## config.mk

```make
export PLATFORM = ihp-sg13g2
export DESIGN_NAME = tpu_bus_arbiter
export DESIGN_NICKNAME = d
export VERILOG_FILES = /design/src/rtl/soc_bus_pkg.sv /design/src/rtl/tpu_bus_arbiter_rr_pick2.sv /design/src/rtl/tpu_bus_arbiter.sv
export SDC_FILE = /design/constraint.sdc
export NUM_CORES = 1
export LEC_CHECK = 0
export BUFFER_PORTS_ARGS = -buffer_cell sg13g2_buf_2
export CAP_MARGIN = 20
export CORE_ASPECT_RATIO = 1.1
export CORE_MARGIN = 30
export CORE_UTILIZATION = 48
export DETAILED_ROUTE_END_ITERATION = 8
export GPL_TIMING_DRIVEN = 0
export PLACE_DENSITY = 0.82
export SLEW_MARGIN = 20
export SYNTH_ARGS = -nofsm -noshare
export SYNTH_HDL_FRONTEND = slang
export SYNTH_HIERARCHICAL = 1
export SYNTH_SLANG_ARGS = --single-unit
```

## constraint.sdc

```tcl
create_clock -name clk -period 3.65 [get_ports clk]
set_input_delay 0.73 -clock clk [delete_from_list [all_inputs] [get_ports clk]]
set_output_delay 0.73 -clock clk [all_outputs]
set_load 0.05 [all_outputs]
```

## src/rtl/soc_bus_pkg.sv

```systemverilog
// Shared SoC bus definitions: arbiter state encoding, owner encoding and
// fixed constants for the TPU register-slave port.
package soc_bus_pkg;

    typedef enum logic [1:0] {
        IDLE,
        BUSY,
        RESP
    } arb_state_e;

    typedef enum logic {
        OWN_CPU,
        OWN_EXT
    } owner_e;

    // Read data returned to the owner when a stalled access is aborted
    localparam logic [31:0] TPU_ARB_ERR_DATA = 32'hDEAD_BEEF;

    // Base address of the TPU register block in the SoC map
    localparam logic [31:0] TPU_REG_BASE = 32'h0000_1000;

endpackage

```

## src/rtl/tpu_bus_arbiter_rr_pick2.sv

```systemverilog
// Two-requester round-robin select. On a tie the master that did not own
// the bus last time wins; a single request is always granted.
import soc_bus_pkg::*;

module rr_pick2 (
    input  logic   req_cpu,
    input  logic   req_ext,
    input  owner_e last_owner,
    output logic   gnt_valid,
    output logic   gnt_ext
);

    // Pure combinational pick; the caller registers the result
    always_comb begin
        gnt_valid = req_cpu | req_ext;
        gnt_ext   = req_ext & (~req_cpu | (last_owner == OWN_CPU));
    end

endmodule

```

## src/rtl/tpu_bus_arbiter.sv

```systemverilog
// Round-robin arbiter sharing the TPU register-slave port between the CPU
// MMIO path and the external host interface. One transaction in flight;
// every target-side signal is registered.
// Optional build macro TPU_ARB_TIMEOUT_EN: aborts a BUSY access after
// TIMEOUT_CYCLES cycles without tgt_ready, returning TPU_ARB_ERR_DATA on
// reads and pulsing bus_err together with the owner's ready.
import soc_bus_pkg::*;

module tpu_bus_arbiter #(
    parameter int ADDR_W         = 32,
    parameter int DATA_W         = 32,
    parameter int TIMEOUT_CYCLES = 64
) (
    input  logic              clk,
    input  logic              rst,
    // CPU master
    input  logic              cpu_sel,
    input  logic              cpu_wen,
    input  logic              cpu_ren,
    input  logic [ADDR_W-1:0] cpu_addr,
    input  logic [DATA_W-1:0] cpu_wdata,
    output logic [DATA_W-1:0] cpu_rdata,
    output logic              cpu_ready,
    // External host master
    input  logic              ext_sel,
    input  logic              ext_wen,
    input  logic              ext_ren,
    input  logic [ADDR_W-1:0] ext_addr,
    input  logic [DATA_W-1:0] ext_wdata,
    output logic [DATA_W-1:0] ext_rdata,
    output logic              ext_ready,
    // TPU register slave
    output logic              tgt_sel,
    output logic              tgt_wen,
    output logic              tgt_ren,
    output logic [ADDR_W-1:0] tgt_addr,
    output logic [DATA_W-1:0] tgt_wdata,
    input  logic [DATA_W-1:0] tgt_rdata,
    input  logic              tgt_ready,
    // Status
    output logic              grant_ext,
    output logic              arb_busy,
    output logic              bus_err
);

    arb_state_e state;
    owner_e     last_owner;
    logic       cpu_req;
    logic       ext_req;
    logic       gnt_valid;
    logic       gnt_ext;
    logic       tmo_hit;
    logic       bus_err_q;

    // A select without any strobe is not a request
    assign cpu_req = cpu_sel & (cpu_wen | cpu_ren);
    assign ext_req = ext_sel & (ext_wen | ext_ren);

    rr_pick2 u_pick (
        .req_cpu    (cpu_req),
        .req_ext    (ext_req),
        .last_owner (last_owner),
        .gnt_valid  (gnt_valid),
        .gnt_ext    (gnt_ext)
    );

`ifdef TPU_ARB_TIMEOUT_EN
    localparam int TMO_W = $clog2(TIMEOUT_CYCLES + 1);
    localparam logic [TMO_W-1:0] TMO_LAST = TMO_W'(TIMEOUT_CYCLES - 1);

    logic [TMO_W-1:0] tmo_cnt;

    // Count BUSY cycles spent waiting on the slave; cleared while IDLE
    always_ff @(posedge clk or posedge rst) begin
        if (rst) begin
            tmo_cnt <= '0;
        end else if (state == IDLE) begin
            tmo_cnt <= '0;
        end else if ((state == BUSY) && !tgt_ready) begin
            tmo_cnt <= tmo_cnt + 1'b1;
        end
    end

    // A real completion on the abort edge wins over the timeout
    assign tmo_hit = (state == BUSY) && !tgt_ready && (tmo_cnt == TMO_LAST);
    assign bus_err = bus_err_q;
`else
    logic [31:0] unused_timeout_cfg;

    assign unused_timeout_cfg = 32'(TIMEOUT_CYCLES);
    assign tmo_hit            = 1'b0;
    assign bus_err            = 1'b0;
`endif

    assign arb_busy = (state != IDLE);

    // Arbitration FSM with registered target handshake and per-master responses
    always_ff @(posedge clk or posedge rst) begin
        if (rst) begin
            state      <= IDLE;
            last_owner <= OWN_EXT;
            grant_ext  <= 1'b0;
            tgt_sel    <= 1'b0;
            tgt_wen    <= 1'b0;
            tgt_ren    <= 1'b0;
            tgt_addr   <= '0;
            tgt_wdata  <= '0;
            cpu_rdata  <= '0;
            ext_rdata  <= '0;
            cpu_ready  <= 1'b0;
            ext_ready  <= 1'b0;
            bus_err_q  <= 1'b0;
        end else begin
            cpu_ready <= 1'b0;
            ext_ready <= 1'b0;
            bus_err_q <= 1'b0;
            case (state)
                IDLE: begin
                    if (gnt_valid) begin
                        if (gnt_ext) begin
                            tgt_addr   <= ext_addr;
                            tgt_wdata  <= ext_wdata;
                            tgt_wen    <= ext_wen;
                            tgt_ren    <= ext_ren & ~ext_wen;
                            last_owner <= OWN_EXT;
                            grant_ext  <= 1'b1;
                        end else begin
                            tgt_addr   <= cpu_addr;
                            tgt_wdata  <= cpu_wdata;
                            tgt_wen    <= cpu_wen;
                            tgt_ren    <= cpu_ren & ~cpu_wen;
                            last_owner <= OWN_CPU;
                            grant_ext  <= 1'b0;
                        end
                        tgt_sel <= 1'b1;
                        state   <= BUSY;
                    end
                end
                BUSY: begin
                    if (tgt_ready || tmo_hit) begin
                        if (tgt_ren) begin
                            if (last_owner == OWN_EXT) begin
                                ext_rdata <= tmo_hit ? DATA_W'(TPU_ARB_ERR_DATA) : tgt_rdata;
                            end else begin
                                cpu_rdata <= tmo_hit ? DATA_W'(TPU_ARB_ERR_DATA) : tgt_rdata;
                            end
                        end
                        ext_ready <= (last_owner == OWN_EXT);
                        cpu_ready <= (last_owner == OWN_CPU);
                        bus_err_q <= tmo_hit;
                        tgt_sel   <= 1'b0;
                        tgt_wen   <= 1'b0;
                        tgt_ren   <= 1'b0;
                        state     <= RESP;
                    end
                end
                RESP: begin
                    state <= IDLE;
                end
                default: begin
                    state <= IDLE;
                end
            endcase
        end
    end

endmodule

```

==> results_dict.tcl <==
set metrics [dict create \
    outcome "finished with violations" \
    violations "max-fanout violations" \
    finalSetupViolations 0 \
    grt_pass1_wl_um 43300 \
    worstPathMaxFanout 8 \
    timing.critical_path.from "cpu_wen" \
    timing.max_slew.rel_slack_pct 85.92 \
    worst_margin_slew_ps 353.0 \
    detailedRoute.firstPassIterationCount 4 \
    cts-resized-gates 0 \
    initial_core_util_pct 49.09 \
    hold_violations 0 \
    postSynthCellCount 390 \
    grt_pass1_vias 5093 \
    irDropWorstVdd_v 0.005671 \
    cts.path.max_buffers 3 \
    grt_max_degree 17 \
    rsz0062_at_grt "no" \
    layout_commonest_cell "sg13g2_buf_2" \
    criticalPathCategory "input pin to flip-flop" \
    synthesis.area_per_instance_um2 27.90 \
    p_leak_nw 573.4 \
    postCtsHoldBufs 0 \
    timing_max_transition_violations_final 0 \
    skew_ps 4.412 \
    synthesis_warning_total 4 \
    hold_start "last_owner" \
    highest_utilization_routing_layer_at_the_global_route_stage "Metal2" \
    gp_routability_congestion 0.6243 \
    design.die.area_um2 44360 \
    drv_fanout 1 \
    route.final.wire_length_um 30880 \
    worst-endpoint-arrival_ps 2290 \
    setup-tns-final_ps 0 \
    length_of_routed_wiring_on_metal2_um 15710 \
    synth_nets 559 \
    vias_per_cell 5.602 \
    synth.yosys.seq_area_share_pct 61.67 \
    tritoncts.num_buffers 49 \
    metal4_track_demand_over_resource_in_global_routing_pct 0.07863 \
    place_hpwl_um 25420 \
    core_area_um2 22170 \
    maxClockFrequency_mhz 486.6 \
    insertion_delay_ps 360 \
    final_net_count 958 \
    clk_transition_reported_paths_ps 30 \
    metal3WireLength_um 14840 \
    number_of_antenna_violations_at_the_first_check_in_global_routing 0 \
    gr-total-overflow 0 \
    die_x_um 203.6 \
    start_kind "input pin" \
    io_pins 305 \
    power.density_nw_per_um2 505.6 \
    htreeDepth 5 \
    gr-usage-all-layers_pct 9.015 \
    cts-root-buf "sg13g2_buf_8" \
    setup.worst_path.end_class "flip-flop" \
    synth_cell_types 20 \
    buffer_ports.inserted 303 \
    final_core_util_pct 69.97 \
    route.detailed.drc 0 \
    detail_route.wl_per_cell_um 38.79 \
    ant_nets 0 \
    worst_ep_required_time_ps 3890 \
    holdCritPathClass "flip-flop to flip-flop" \
    placed_area_um2 13950 \
    route.vias.total 4459 \
    synth_seq_cells 137 \
    grt.metal3_usage_pct 15.61 \
    netlist_area_um2 10880 \
    tritoncts "done" \
    syn2layout_area_growth_pct 42.53 \
    final.min_clock_period_ps 2055 \
    detailroute.wirelength.metal4_um 334 \
    post-route-period-util_pct 56.30 \
    number_of_well_tap_cells_placed 0 \
    core.rowCount 41 \
    stdcell_area_um2 15510 \
    most-common-layout-cells "sg13g2_buf_2, sg13g2_mux2_1, sg13g2_dfrbpq_1, sg13g2_buf_1, sg13g2_buf_8" \
    antenna_cells_inserted 0 \
    die_y_um 217.9 \
    dr.first_iter.drc_count 175 \
    gr-usage-metal2_pct 20.89 \
    timing.max_cap.violations 0 \
    clock_sink_count 137 \
    worst_r2r_startpoint "last_owner" \
    post_route_cells_drive_above_1_share_pct 47.24 \
    setup_fix_bufs_post_cts 0 \
    finalHoldWorstSlack_ps 300.7 \
]
[area by class of cell]
class	instances	area [um^2]
plain buffers	24	319.3
clock buffers	49	1504
clock inverters	9	48.99
fillers	909	6657
inverters	10	54.43
multi-input cells	218	3790
flip-flops and latches	137	6711
tie cells	1	7.258
repair buffers	348	3075
[cells in the mapped netlist]
cell type | count | area, um^2
sg13g2_mux2_1 | 192 | 3484
sg13g2_dfrbpq_1 | 137 | 6711
sg13g2_inv_1 | 10 | 54.43
sg13g2_buf_2 | 9 | 81.65
sg13g2_buf_8 | 7 | 165.1
sg13g2_buf_1 | 6 | 43.55
sg13g2_mux2_2 | 4 | 79.83
sg13g2_nor2_1 | 4 | 29.03
sg13g2_nand2b_1 | 3 | 27.22
sg13g2_o21ai_1 | 3 | 27.22
sg13g2_a21o_1 | 2 | 25.40
sg13g2_a21oi_1 | 2 | 18.14
sg13g2_buf_4 | 2 | 29.03
sg13g2_nand3b_1 | 2 | 25.40
sg13g2_nor3_2 | 2 | 32.66
sg13g2_a221oi_1 | 1 | 14.52
sg13g2_and2_1 | 1 | 9.072
sg13g2_nor2b_1 | 1 | 9.072
sg13g2_or2_1 | 1 | 9.072
sg13g2_tielo | 1 | 7.258
[power by group]
part           switching (mW)  internal, mW
clock                   0.546          1.30
combinational            1.74         0.983
sequential              0.247          3.02
total                    2.54          5.31
[worst max-delay path, stage by stage]
cell             delay, ps
sg13g2_buf_2            60
sg13g2_o21ai_1          70
sg13g2_inv_1            50
sg13g2_or2_1           100
sg13g2_nand2b_1         90
sg13g2_nor2_1           80
sg13g2_buf_2           140
sg13g2_buf_4           130
sg13g2_buf_1           220
sg13g2_buf_8           140
sg13g2_buf_1           240
sg13g2_mux2_1          230
[worst paths after layout]
check,end,slack (ps),depth (start not counted)
worst max-delay path,tgt_wdata[28],1590,12
worst min-delay path,ext_ready,300,1
worst max register to register,tgt_wdata[24],1950,9
worst min register to register,ext_ready,300,1
max in group asynchronous,cpu_rdata[16],2140,6
min in group asynchronous,tgt_wdata[30],750,3
[through the flow]
stage / instances / setup WS (ps) / power (mW)
final: 796 / 1595 / 7.843
after global routing: 796 / 1519 / 8.102
after CTS: 795 / 1620 / 7.881
after detailed placement: 737 / 1271 / 6.014
after global placement: 693 / -331.3 / 5.948
after floorplan: 390 / 373.0 / 5.104
[layer usage]
layer | share of wire, % | up-vias
Metal4 | 1.1 | 0
Metal5 | 0 | -
Metal3 | 48 | 41
Metal2 | 51 | 2110
Metal1 | - | 2308
[cells by family (layout without fill, tap and decap cells)]
family | count (synthesis) | in the layout | share of synthesized area [%]
buffers and inverters | 34 | 440 | 3.434
other | 1 | 1 | 0.06669
multiplexers | 196 | 196 | 32.74
flip-flops | 137 | 137 | 61.67
AND/OR/NAND/NOR | 14 | 14 | 1.300
AO/OA/AOI/OAI | 8 | 8 | 0.7836
[sequential cells by signal, summed over array words and instances (netlist names)]
signal / cells
tgt_addr: 32
cpu_rdata: 32
ext_ready: 1
tgt_ren: 1
last_owner: 1
state: 2
tgt_sel: 1
cpu_ready: 1
ext_rdata: 32
tgt_wdata: 32
grant_ext: 1
tgt_wen: 1
Note: power is estimated with default switching activity, not from simulation.
